==> src/rtl/ir_queue.sv <==
// ir_queue: circular instruction/PC buffer between fetch and decode.
// The head entry is shown already split into MIPS fields. When no entry is
// valid, the outputs show the most recently consumed entry, so decode does
// not glitch between instructions.
//
// Handshake: a transfer happens on a rising clk edge when valid and ready are
// both high on that side. Ready never depends on valid on the same side.
// Valid, once high, is not withdrawn by the queue unless flush_i or reset_ni
// discards the entry.

package codes;

  typedef logic [31:0] size_t;

  // Each encoding is the raw field value, zero-extended. The spare top bit
  // marks an unknown encoding.
  typedef enum logic [6:0] {
    OP_SPECIAL = 7'h00, OP_REGIMM = 7'h01, OP_J     = 7'h02, OP_JAL   = 7'h03,
    OP_BEQ     = 7'h04, OP_BNE    = 7'h05, OP_BLEZ  = 7'h06, OP_BGTZ  = 7'h07,
    OP_ADDI    = 7'h08, OP_ADDIU  = 7'h09, OP_SLTI  = 7'h0A, OP_SLTIU = 7'h0B,
    OP_ANDI    = 7'h0C, OP_ORI    = 7'h0D, OP_XORI  = 7'h0E, OP_LUI   = 7'h0F,
    OP_LB      = 7'h20, OP_LH     = 7'h21, OP_LWL   = 7'h22, OP_LW    = 7'h23,
    OP_LBU     = 7'h24, OP_LHU    = 7'h25, OP_LWR   = 7'h26, OP_SB    = 7'h28,
    OP_SH      = 7'h29, OP_SWL    = 7'h2A, OP_SW    = 7'h2B, OP_SWR   = 7'h2E,
    OP_INVALID = 7'h40
  } opcode_t;

  typedef enum logic [6:0] {
    FUNC_SLL     = 7'h00, FUNC_SRL   = 7'h02, FUNC_SRA   = 7'h03, FUNC_SLLV  = 7'h04,
    FUNC_SRLV    = 7'h06, FUNC_SRAV  = 7'h07, FUNC_JR    = 7'h08, FUNC_JALR  = 7'h09,
    FUNC_SYSCALL = 7'h0C, FUNC_BREAK = 7'h0D, FUNC_MFHI  = 7'h10, FUNC_MTHI  = 7'h11,
    FUNC_MFLO    = 7'h12, FUNC_MTLO  = 7'h13, FUNC_MULT  = 7'h18, FUNC_MULTU = 7'h19,
    FUNC_DIV     = 7'h1A, FUNC_DIVU  = 7'h1B, FUNC_ADD   = 7'h20, FUNC_ADDU  = 7'h21,
    FUNC_SUB     = 7'h22, FUNC_SUBU  = 7'h23, FUNC_AND   = 7'h24, FUNC_OR    = 7'h25,
    FUNC_XOR     = 7'h26, FUNC_NOR   = 7'h27, FUNC_SLT   = 7'h2A, FUNC_SLTU  = 7'h2B,
    FUNC_INVALID = 7'h40
  } func_t;

  typedef enum logic [5:0] {
    REGIMM_BLTZ    = 6'h00, REGIMM_BGEZ   = 6'h01,
    REGIMM_BLTZAL  = 6'h10, REGIMM_BGEZAL = 6'h11,
    REGIMM_INVALID = 6'h20
  } regimm_t;

endpackage

module ir_queue
  import codes::*;
#(
  parameter int DEPTH    = 4,
  parameter int PC_WIDTH = 32,
  parameter int BYPASS   = 1
) (
  input  logic                       clk,
  input  logic                       reset_ni,
  input  logic                       flush_i,
  input  logic                       in_valid_i,
  output logic                       in_ready_o,
  input  size_t                      instr_i,
  input  logic [PC_WIDTH-1:0]        pc_i,
  output logic                       out_valid_o,
  input  logic                       out_ready_i,
  output size_t                      instr_o,
  output logic [PC_WIDTH-1:0]        pc_o,
  output opcode_t                    opcode_o,
  output func_t                      funct_o,
  output regimm_t                    regimm_o,
  output logic [4:0]                 rs_o,
  output logic [4:0]                 rt_o,
  output logic [4:0]                 rd_o,
  output logic [4:0]                 shift_o,
  output logic [15:0]                immediate_o,
  output logic [25:0]                target_o,
  output logic                       invalid_o,
  output logic [$clog2(DEPTH+1)-1:0] count_o
);

  localparam int AW = $clog2(DEPTH);
  localparam int CW = $clog2(DEPTH + 1);
  localparam logic [CW-1:0] FULL_CNT = CW'(DEPTH);

  logic [31:0]         mem_instr [DEPTH];
  logic [PC_WIDTH-1:0] mem_pc    [DEPTH];
  logic [AW-1:0]       rd_ptr, wr_ptr;
  logic [CW-1:0]       count;
  logic [31:0]         last_instr;
  logic [PC_WIDTH-1:0] last_pc;

  logic                empty, push, pop, pass_through;
  logic [31:0]         pres_instr;
  logic [PC_WIDTH-1:0] pres_pc;

  assign empty        = (count == '0);
  assign in_ready_o   = reset_ni && !flush_i && (count != FULL_CNT);
  assign out_valid_o  = reset_ni && !flush_i && (!empty || ((BYPASS != 0) && in_valid_i));
  assign push         = in_valid_i && in_ready_o;
  assign pop          = out_valid_o && out_ready_i;
  // Empty with a same-cycle pop: the word goes straight through, never stored.
  assign pass_through = empty && push && pop;
  assign count_o      = count;

  // Select the presented entry: stored head, bypassed input, or held last pop
  always_comb begin
    pres_instr = last_instr;
    pres_pc    = last_pc;
    if (out_valid_o) begin
      if (empty) begin
        pres_instr = instr_i;
        pres_pc    = pc_i;
      end else begin
        pres_instr = mem_instr[rd_ptr];
        pres_pc    = mem_pc[rd_ptr];
      end
    end
  end

  // Write the incoming entry into storage unless it passed straight through
  always_ff @(posedge clk) begin
    if (push && !pass_through) begin
      mem_instr[wr_ptr] <= instr_i;
      mem_pc[wr_ptr]    <= pc_i;
    end
  end

  // Pointer, occupancy and holding-register update
  always_ff @(posedge clk or negedge reset_ni) begin
    if (!reset_ni) begin
      rd_ptr     <= '0;
      wr_ptr     <= '0;
      count      <= '0;
      last_instr <= '0;
      last_pc    <= '0;
    end else if (flush_i) begin
      // push and pop are already blocked by flush_i; last is kept
      rd_ptr <= '0;
      wr_ptr <= '0;
      count  <= '0;
    end else begin
      if (push && !pass_through) wr_ptr <= wr_ptr + AW'(1);
      if (pop && !pass_through)  rd_ptr <= rd_ptr + AW'(1);
      if (push && !pop)          count  <= count + CW'(1);
      else if (pop && !push)     count  <= count - CW'(1);
      if (pop) begin
        last_instr <= pres_instr;
        last_pc    <= pres_pc;
      end
    end
  end

  function automatic opcode_t map_opcode(input logic [5:0] v);
    case (v)
      6'h00, 6'h01, 6'h02, 6'h03, 6'h04, 6'h05, 6'h06, 6'h07,
      6'h08, 6'h09, 6'h0A, 6'h0B, 6'h0C, 6'h0D, 6'h0E, 6'h0F,
      6'h20, 6'h21, 6'h22, 6'h23, 6'h24, 6'h25, 6'h26,
      6'h28, 6'h29, 6'h2A, 6'h2B, 6'h2E:
        map_opcode = opcode_t'({1'b0, v});
      default: map_opcode = OP_INVALID;
    endcase
  endfunction

  function automatic func_t map_funct(input logic [5:0] v);
    case (v)
      6'h00, 6'h02, 6'h03, 6'h04, 6'h06, 6'h07, 6'h08, 6'h09,
      6'h0C, 6'h0D, 6'h10, 6'h11, 6'h12, 6'h13, 6'h18, 6'h19,
      6'h1A, 6'h1B, 6'h20, 6'h21, 6'h22, 6'h23, 6'h24, 6'h25,
      6'h26, 6'h27, 6'h2A, 6'h2B:
        map_funct = func_t'({1'b0, v});
      default: map_funct = FUNC_INVALID;
    endcase
  endfunction

  function automatic regimm_t map_regimm(input logic [4:0] v);
    case (v)
      5'h00, 5'h01, 5'h10, 5'h11: map_regimm = regimm_t'({1'b0, v});
      default:                    map_regimm = REGIMM_INVALID;
    endcase
  endfunction

  // Field split of the presented word
  assign instr_o     = pres_instr;
  assign pc_o        = pres_pc;
  assign opcode_o    = map_opcode(pres_instr[31:26]);
  assign funct_o     = map_funct(pres_instr[5:0]);
  assign regimm_o    = map_regimm(pres_instr[20:16]);
  assign rs_o        = pres_instr[25:21];
  assign rt_o        = pres_instr[20:16];
  assign rd_o        = pres_instr[15:11];
  assign shift_o     = pres_instr[10:6];
  assign immediate_o = pres_instr[15:0];
  assign target_o    = pres_instr[25:0];
  assign invalid_o   = (opcode_o == OP_INVALID) ||
                       ((opcode_o == OP_SPECIAL) && (funct_o == FUNC_INVALID)) ||
                       ((opcode_o == OP_REGIMM) && (regimm_o == REGIMM_INVALID));

endmodule

==> config.mk <==
export PLATFORM = asap7
export DESIGN_NAME = ir_queue
export DESIGN_NICKNAME = d
export VERILOG_FILES = /design/src/rtl/ir_queue.sv
export SDC_FILE = /design/constraint.sdc
export NUM_CORES = 1
export LEC_CHECK = 0
export CAP_MARGIN = 20
export CORE_MARGIN = 1.5
export CORE_UTILIZATION = 40
export CORNER = TC
export CTS_BUF_LIST = BUFx16f_ASAP7_75t_R
export CTS_CLUSTER_DIAMETER = 30
export DETAILED_ROUTE_END_ITERATION = 10
export DONT_BUFFER_PORTS = 1
export GPL_ROUTABILITY_DRIVEN = 0
export GPL_TIMING_DRIVEN = 0
export PLACE_DENSITY = 0.64
export SETUP_SLACK_MARGIN = 30.0
export SLEW_MARGIN = 20
export SYNTH_ARGS = -nofsm -noshare
export SYNTH_HDL_FRONTEND = slang
export SYNTH_SLANG_ARGS = --single-unit
export TNS_END_PERCENT = 100
==> constraint.sdc <==
# times in ps, capacitances in fF
create_clock -name clk -period 1520 [get_ports clk]
set_clock_uncertainty 20 [all_clocks]
set_input_delay 380 -clock clk [delete_from_list [all_inputs] [get_ports clk]]
set_output_delay 380 -clock clk [all_outputs]
set_load 0.5 [all_outputs]
==> results.cfg, run 1 <==
[sta]
min_period_ps = 1153
relSlewSlack = 0.543
finalCritPeriodShare = 0.759
rsz0062_at_grt = false
fmax_ghz = 0.867
final-hold-violation-count = 0
fin_tns_setup_ps = 0
slew_viol_final = 0
setup_viol = 0
worst_pin_slew_ps = 146

[critical_path]
cp.arrival_ps = 753
crit_type = in2out
cp_data_required_time_ps = 1120
path_max_fanout = 10
cpMaxStageDelayCell = BUFx2
path_cells = BUFx2 > AO211x2 > INVx4 > BUFx2 > BUFx2 > BUFx3 > BUFx2 > OAI21x1 > BUFx2
crit_family = buffers and inverters
critPathLaunchType = input pin
critPathBufInv = 7
crit_top_cell = BUFx2
reg2reg_slack_ps = 1053
worstSetupEndpointType = primary output
max_stage_delay_ps = 53

[global_routing]
grtUsageTotal = 0.0930
grt_pass1_vias = 15300
grt-ovfl-total = 0
grt_start_max_net_pins = 74
grt_pass1_wl_mm = 9.03

[route]
vias = 17000
antenna_left = 0
routed_wirelength_mm = 6.19
viasPerCell = 7.72
wl_per_cell_um = 2.82
drt_iter0_markers = 309
drc = 0
drt_first_pass_iters = 4

[synth]
ys_seq_area_frac = 0.412
ys_ff_latch = 327
synth_top_area_share = 0.303
yosysTopAreaCell = DFFHQNx1
syn_inst = 1909
synth-main-ff-cell = DFFHQNx1
syn-cell-area_um2 = 246
synth.most_common_cell = AO21x1
avgSynthCellArea_um2 = 0.129
yosys.cell_types.count = 35
synth_area_leaders = DFFHQNx1, DFFASRHQNx1, AO21x1
ys_async_sr_fraction = 0.217
synthTopCellsByCount = AO21x1, NOR2x1, DFFHQNx1
yosys_warnings = 1

[placed_design]
io_buffers = 0
placed_cells = 2164
place_hpwl_mm = 4.52
placed_cell_area_um2 = 255

[finish]
fin_cells = 2198
syn_to_final_growth_pct = 6.55
fillCellCount = 2938
num_antenna_cells = 0
fin_nets = 2073
utilization = 0.431
multiInputGateArea_um2 = 118
drive_gt1_frac = 0.282
fin_area_um2 = 263
regArea_um2 = 102

[cts]
cts_root_buf = BUFx16f
cts_resized = 0
cts.sinks = 327
clkTransAtPathRegs_ps = 16
clk_latency_ps = 75
clockBufferDepth = 3
ctsHoldBuffers = 0
cts_made_buffers = 19
htree_levels = 1
post-cts-setup-buffers = 0
cts_tree = done

[floorplanning]
ios = 221
start_util = 0.405
core-area_um2 = 609
die_h_um = 27.8
chipWidth_um = 27.8
dieArea_um2 = 774
rows = 91

[power_and_ir_drop]
pwr_density_cell_mw_per_mm2 = 4070
p_leak_uw = 0.227
max-vdd-ir-drop_v = 0.00123

[job]
cap_violations = 0

[min_path]
hold_path_class = reg2reg

[run_status]
status = complete, no violations
registers in the layout, summed over array words and instances, names as in the netlist:
signal and count:
mem_pc 128, mem_instr 128, last_pc 32, count_o 3, last_instr 32, rd_ptr 2, wr_ptr 2
cell usage in the layout (no fill, tap or decap), drive strengths merged:
cell type,instances
TIEHI,71
OR2,12
OA21,69
OR4,2
OAI22,1
OA31,9
NOR2,272
INV,158
DFFHQN,256
NAND3,2
TIELO,4
OR3,14
AND3,13
AOI21,54
FA,1
XNOR2,2
OAI21,59
AO21,320
OA211,128
BUF,234
AND2,65
CKINVDC,1
DFFASRHQN,71
NAND2,195
AO211,3
area by class of cell:
type	instances	area share
sequential	327	0.387
tie	75	0.0125
tap	182	0.0202
clock inverter	14	0.00472
buffer	214	0.0790
multi-input combinational	1221	0.448
inverter	145	0.0244
clock buffer	20	0.0244
kinds of logic after synthesis:
logic type                 share of synthesized area
AOI/OAI and AO/OA                              0.269
xor gates and xnor gates                     0.00130
adders and majority gates                   0.000828
buffers and inverters                          0.110
DFF                                            0.412
other                                       0.000355
and+or+nand+nor                                0.206
layer usage:
layer | track usage | wire length (um) | up-vias
M1 | - | - | 6305
M2 | 0.219 | 2400 | 9379
M3 | 0.182 | 2810 | 1105
M4 | 0.0294 | 706 | 169
M5 | 0.0252 | 272 | 2
M6 | 0 | 0 | 0
M7 | 0 | 0 | -
per-stage QoR:
stage	total power (uW)	hold slack, ps	setup slack [ps]
2_1_floorplan	834	37.9	460
3_3_place_gp	885	39.2	368
3_5_place_dp	890	39.8	365
4_1_cts	1070	39.3	367
5_1_grt	1110	39.5	354
6_report	1070	39.0	367
path summary, 6_finish.rpt:
check                               start        endpoint  cells past startpoint
setup / recovery                  flush_i         rd_o[4]                      9
hold / removal             last_instr[31]  last_instr[31]                      1
setup reg to reg               count_o[0]   mem_pc[0][25]                     10
hold reg to reg            last_instr[31]  last_instr[31]                      1
max in group asynchronous        reset_ni     last_pc[20]                      0
min in group asynchronous        reset_ni      count_o[1]                      0
report_power, final:
group	leakage, uW	total (uW)	switching (uW)	internal (uW)
Combinational	0.146	428	195	234
Sequential	0.0696	452	62.2	389
Clock	0.0113	189	94.1	94.4
Total	0.227	1070	351	717
Note: power is estimated with default switching activity, not from simulation.
==> run 2: changes to the inputs <==
--- a/config.mk
+++ b/config.mk
@@ -15,7 +15,7 @@
 export DONT_BUFFER_PORTS = 1
 export GPL_ROUTABILITY_DRIVEN = 0
 export GPL_TIMING_DRIVEN = 0
-export PLACE_DENSITY = 0.64
+export PLACE_DENSITY = 0.66
 export SETUP_SLACK_MARGIN = 30.0
 export SLEW_MARGIN = 20
 export SYNTH_ARGS = -nofsm -noshare
==> constraint.sdc (replaced) <==
# times in ps, capacitances in fF
create_clock -name clk -period 940 [get_ports clk]
set_clock_uncertainty 20 [all_clocks]
set_input_delay 235 -clock clk [delete_from_list [all_inputs] [get_ports clk]]
set_output_delay 235 -clock clk [all_outputs]
set_load 0.5 [all_outputs]
==> run 2 against run 1 <==
Clock power up 54%. Sequential share of layout area increased by 0.11 points. Critical path depth unchanged. Cell count about the same. Combinational power up 62%. Largest power group unchanged.
==> results.cfg, run 2 (same netlist as run 1, synthesis figures left out) <==
[cts]
htree_levels = 1
cts_tree = done
cts_resized = 0
ctsHoldBuffers = 0
clockBufferDepth = 3
post-cts-setup-buffers = 0
clk_latency_ps = 73
clkTransAtPathRegs_ps = 16
cts_made_buffers = 19
cts.sinks = 327
cts_root_buf = BUFx16f

[sta]
slew_viol_final = 0
fmax_ghz = 1.17
relSlewSlack = 0.504
finalCritPeriodShare = 0.913
hold_slack_ps = 40.4
worst_pin_slew_ps = 159
fin_tns_setup_ps = 0
final-hold-violation-count = 0
min_period_ps = 858
rsz0062_at_grt = false
setup_viol = 0

[min_path]
hold_depth = 1
hold_path_class = reg2reg

[route]
drc = 0
drt_first_pass_iters = 4
antenna_left = 0
wl_per_cell_um = 2.84
routed_wirelength_mm = 6.24
vias = 16900
viasPerCell = 7.70
drt_iter0_markers = 278

[global_routing]
grt_pass1_wl_mm = 9.16
grt-ovfl-total = 0
grt_start_max_net_pins = 74
grtUsageTotal = 0.0943
grt_pass1_vias = 15400

[floorplanning]
die_h_um = 27.8
rows = 91
core-area_um2 = 609
ios = 221
dieArea_um2 = 774
chipWidth_um = 27.8
start_util = 0.405

[finish]
reg.largest.list = mem_instr: 128 flops, mem_pc: 128 flops
drive_gt1_frac = 0.282
final_common_cell = AO21x1
utilization = 0.430
fin_nets = 2073
syn_to_final_growth_pct = 6.26
fin_cells = 2197
final_cell_mix = AO21x1, NOR2x1, DFFHQNx1
num_antenna_cells = 0

[power_and_ir_drop]
p_leak_uw = 0.226
pwr_density_cell_mw_per_mm2 = 6550
max-vdd-ir-drop_v = 0.00202

[placed_design]
io_buffers = 0
placed_cells = 2164
place_hpwl_mm = 4.54

[critical_path]
crit_type = in2out
cp_data_required_time_ps = 685
path_max_fanout = 73
cp.arrival_ps = 603
r2r_cells = 10
worstSetupEndpointType = primary output
critPathLaunchType = input pin

[job]
cap_violations = 0

[run_status]
status = complete, no violations
[run 2: layout make-up]
class	instances	area [um2]
Clock buffer	19	6.09
Clock inverter	14	0.846
Tie cell	75	3.28
Sequential cell	327	102
Tap cell	182	5.31
Buffer	214	20.7
Multi-Input combinational cell	1221	118
Inverter	145	6.40
Fill cell	2995	347
[run 2: final timing paths]
check	start	endpoint	slack, ps
worst max register to register	count_o[1]	mem_pc[0][28]	474
worst min-delay path	last_instr[31]	last_instr[31]	40
worst min register to register	last_instr[31]	last_instr[31]	40
worst max-delay path	reset_ni	instr_o[15]	82
min in group asynchronous	reset_ni	count_o[1]	120
max in group asynchronous	reset_ni	last_pc[20]	727
[run 2: report_power, final]
group	internal [uW]	switching (uW)	total, uW
combinational	378	316	694
sequential	630	101	731
clock	144	147	291
total	1150	565	1720
[run 2: stage by stage]
step	total power (uW)	setup WS (ps)	cell area, um2
after floorplan	1350	170	250
after global placement	1430	93.4	255
after detailed placement	1440	91.6	255
after CTS	1720	91.2	262
after global routing	1770	73.9	262
final	1720	81.8	262
[run 2: worst max-delay path, cell delays in order]
cell and delay, ps:
INVx1 20, AO211x2 45, INVx4 25, BUFx2 43
BUFx2 48, BUFx3 41, BUFx2 46, OAI21x1 36
BUFx2 28
[run 2: metal layers]
| metal | routed length [um] | part of all wire | track usage | up-vias |
|---|---|---|---|---|
| M1 | - | - | - | 6304 |
| M2 | 2420 | 0.39 | 0.225 | 9379 |
| M3 | 2860 | 0.46 | 0.185 | 1069 |
| M4 | 708 | 0.11 | 0.0274 | 172 |
| M5 | 256 | 0.041 | 0.0234 | 0 |
| M6 | 0 | 0 | 0 | 0 |
| M7 | 0 | 0 | 0 | - |
==> run 3: changes to the inputs <==
--- a/config.mk
+++ b/config.mk
@@ -15,7 +15,7 @@
 export DONT_BUFFER_PORTS = 1
 export GPL_ROUTABILITY_DRIVEN = 0
 export GPL_TIMING_DRIVEN = 0
-export PLACE_DENSITY = 0.66
+export PLACE_DENSITY = 0.64
 export SETUP_SLACK_MARGIN = 30.0
 export SLEW_MARGIN = 20
 export SYNTH_ARGS = -nofsm -noshare
==> constraint.sdc (replaced) <==
# times in ps, capacitances in fF
create_clock -name clk -period 790 [get_ports clk]
set_clock_uncertainty 20 [all_clocks]
set_input_delay 197.5 -clock clk [delete_from_list [all_inputs] [get_ports clk]]
set_output_delay 197.5 -clock clk [all_outputs]
set_load 0.5 [all_outputs]
==> run 3 against run 2 <==
Clock power grew 24%. Via count shrank 0.12%. Critical endpoint is now target_o[15]. Flip-flop and latch count did not move. Wire length fell by 0.82%. Total power grew 20%. Cell area rose by 0.32%. Worst setup slack worse by 36 ps. Non-clock buffer count is 1 higher. First-iteration DRC count up 3.2%. Clock-buffer cell count is 1 higher. Global-route usage decreased by 0.12 points. Sequential power is 19% higher.
==> results.cfg, run 3 (same netlist as run 1, synthesis figures left out) <==
[global_routing]
grt-ovfl-total = 0
grt_start_max_net_pins = 74
grtUsageTotal = 0.0931
grt_pass1_vias = 15300
grt_pass1_wl_mm = 9.03

[cts]
clockBufferDepth = 3
cts_made_buffers = 19
cts_root_buf = BUFx16f
clkTransAtPathRegs_ps = 16
clk_latency_ps = 75
cts_tree = done
cts.sinks = 327
ctsHoldBuffers = 0
htree_levels = 1

[route]
drt_first_pass_iters = 5
routed_wirelength_mm = 6.19
vias = 16900
viasPerCell = 7.69
drt_iter0_markers = 287
wl_per_cell_um = 2.81
drc = 0
antenna_left = 0

[critical_path]
critPathBufInv = 7
crit_type = in2out
cp-startpoint = flush_i
critPathLaunchType = input pin
reg2reg_from = count_o[0]
path_cells = BUFx2 > AO211x2 > INVx4 > BUFx2 > BUFx3 > BUFx3 > BUFx3 > OAI21x1 > BUFx2
cpMaxStageDelayCell = BUFx3
max_stage_delay_ps = 42
cp.arrival_ps = 526
path_max_fanout = 10
worstSetupEndpointType = primary output
crit_family = buffers and inverters
cp_data_required_time_ps = 573

[sta]
setup_viol = 0
slew_viol_final = 0
finalCritPeriodShare = 0.942
relSlewSlack = 0.538
fmax_ghz = 1.34
final-hold-violation-count = 0
worst_pin_slew_ps = 148
rsz0062_at_grt = false
min_period_ps = 744

[min_path]
hold_path_class = reg2reg
hold_start = last_instr[31]

[floorplanning]
rows = 91
start_util = 0.405
ios = 221
core-area_um2 = 609
dieArea_um2 = 774
chipWidth_um = 27.8
die_h_um = 27.8

[placed_design]
io_buffers = 0
placed_cell_area_um2 = 255
place_hpwl_mm = 4.52

[run_status]
status = complete, no violations

[finish]
final_cell_mix = AO21x1, NOR2x1, DFFHQNx1
reg.largest.list = mem_instr: 128 flops, mem_pc: 128 flops
fin_area_um2 = 263
fin_nets = 2074
drive_gt1_frac = 0.283
syn_to_final_growth_pct = 6.60
utilization = 0.431
num_antenna_cells = 0
final_common_cell = AO21x1

[power_and_ir_drop]
pwr_density_cell_mw_per_mm2 = 7820
p_leak_uw = 0.227
max-vdd-ir-drop_v = 0.00236
p_total_uw = 2060

[job]
cap_violations = 0
## run 3: cell types whose count changed in the layout (fill, tap and decap cells not counted), sizes merged
cell | previous run | this run
INV | 159 | 158
BUF | 233 | 235
CKINVDC | 0 | 1
## run 3: timing repair
item / 4_1_cts / 5_1_grt
resized for setup: 2 / 0
setup endpoints to repair: 28 / 0
endpoints found under the hold margin: 0 / 0
setup buffers: 1 / 0
## run 3: worst reg2reg max path, stage delays in order (launching register included)
cell	delay (ps)
DFFASRHQNx1	76
AND3x1	36
BUFx6f	24
AO211x2	37
INVx4	20
NAND2x2	35
OA21x2	43
AND3x2	40
BUFx4f	34
BUFx3	40
AO21x2	26
## run 3: metrics by stage
stage          hold WS (ps)  std cells  setup TNS, ps  worst slack [ps]
6_report               38.8       2199              0              46.1
2_1_floorplan          37.9       1982              0              94.6
3_5_place_dp           39.8       2164         -0.158            -0.114
5_1_grt                39.5       2199              0              36.1
4_1_cts                39.3       2199              0              46.7
3_3_place_gp           39.2       2164              0              2.90
## run 3: worst paths after layout
kind | endpoint | slack, ps | cells past startpoint
max | target_o[15] | 46 | 9
min | last_instr[31] | 39 | 1
max reg2reg | mem_pc[0][25] | 345 | 10
min reg2reg | last_instr[31] | 39 | 1
max in group asynchronous | last_pc[20] | 619 | 0
min in group asynchronous | count_o[1] | 82 | 0
## run 3: power breakdown
group	internal [uW]	total (uW)	switching (uW)
clock	182	362	181
combinational	450	825	375
sequential	749	869	120
total	1380	2060	675
## run 3: area by class of cell
type / count / area [um2]
timing repair buffer: 1 / 0.0875
buffer: 214 / 20.8
inverter: 145 / 6.40
sequential: 327 / 102
clock inverter: 14 / 1.24
fill: 2938 / 346
multi-input combinational: 1221 / 118
tie: 75 / 3.28
tap: 182 / 5.31
clock buffer: 20 / 6.42
## run 3: routing by layer
| metal | wire, um | GRT usage | up-vias |
|---|---|---|---|
| M2 | 2380 | 0.219 | 9309 |
| M4 | 727 | 0.0294 | 178 |
| M3 | 2810 | 0.182 | 1107 |
| M1 | - | - | 6307 |
| M7 | 0 | 0 | - |
| M5 | 274 | 0.0252 | 2 |
| M6 | 0 | 0 | 0 |
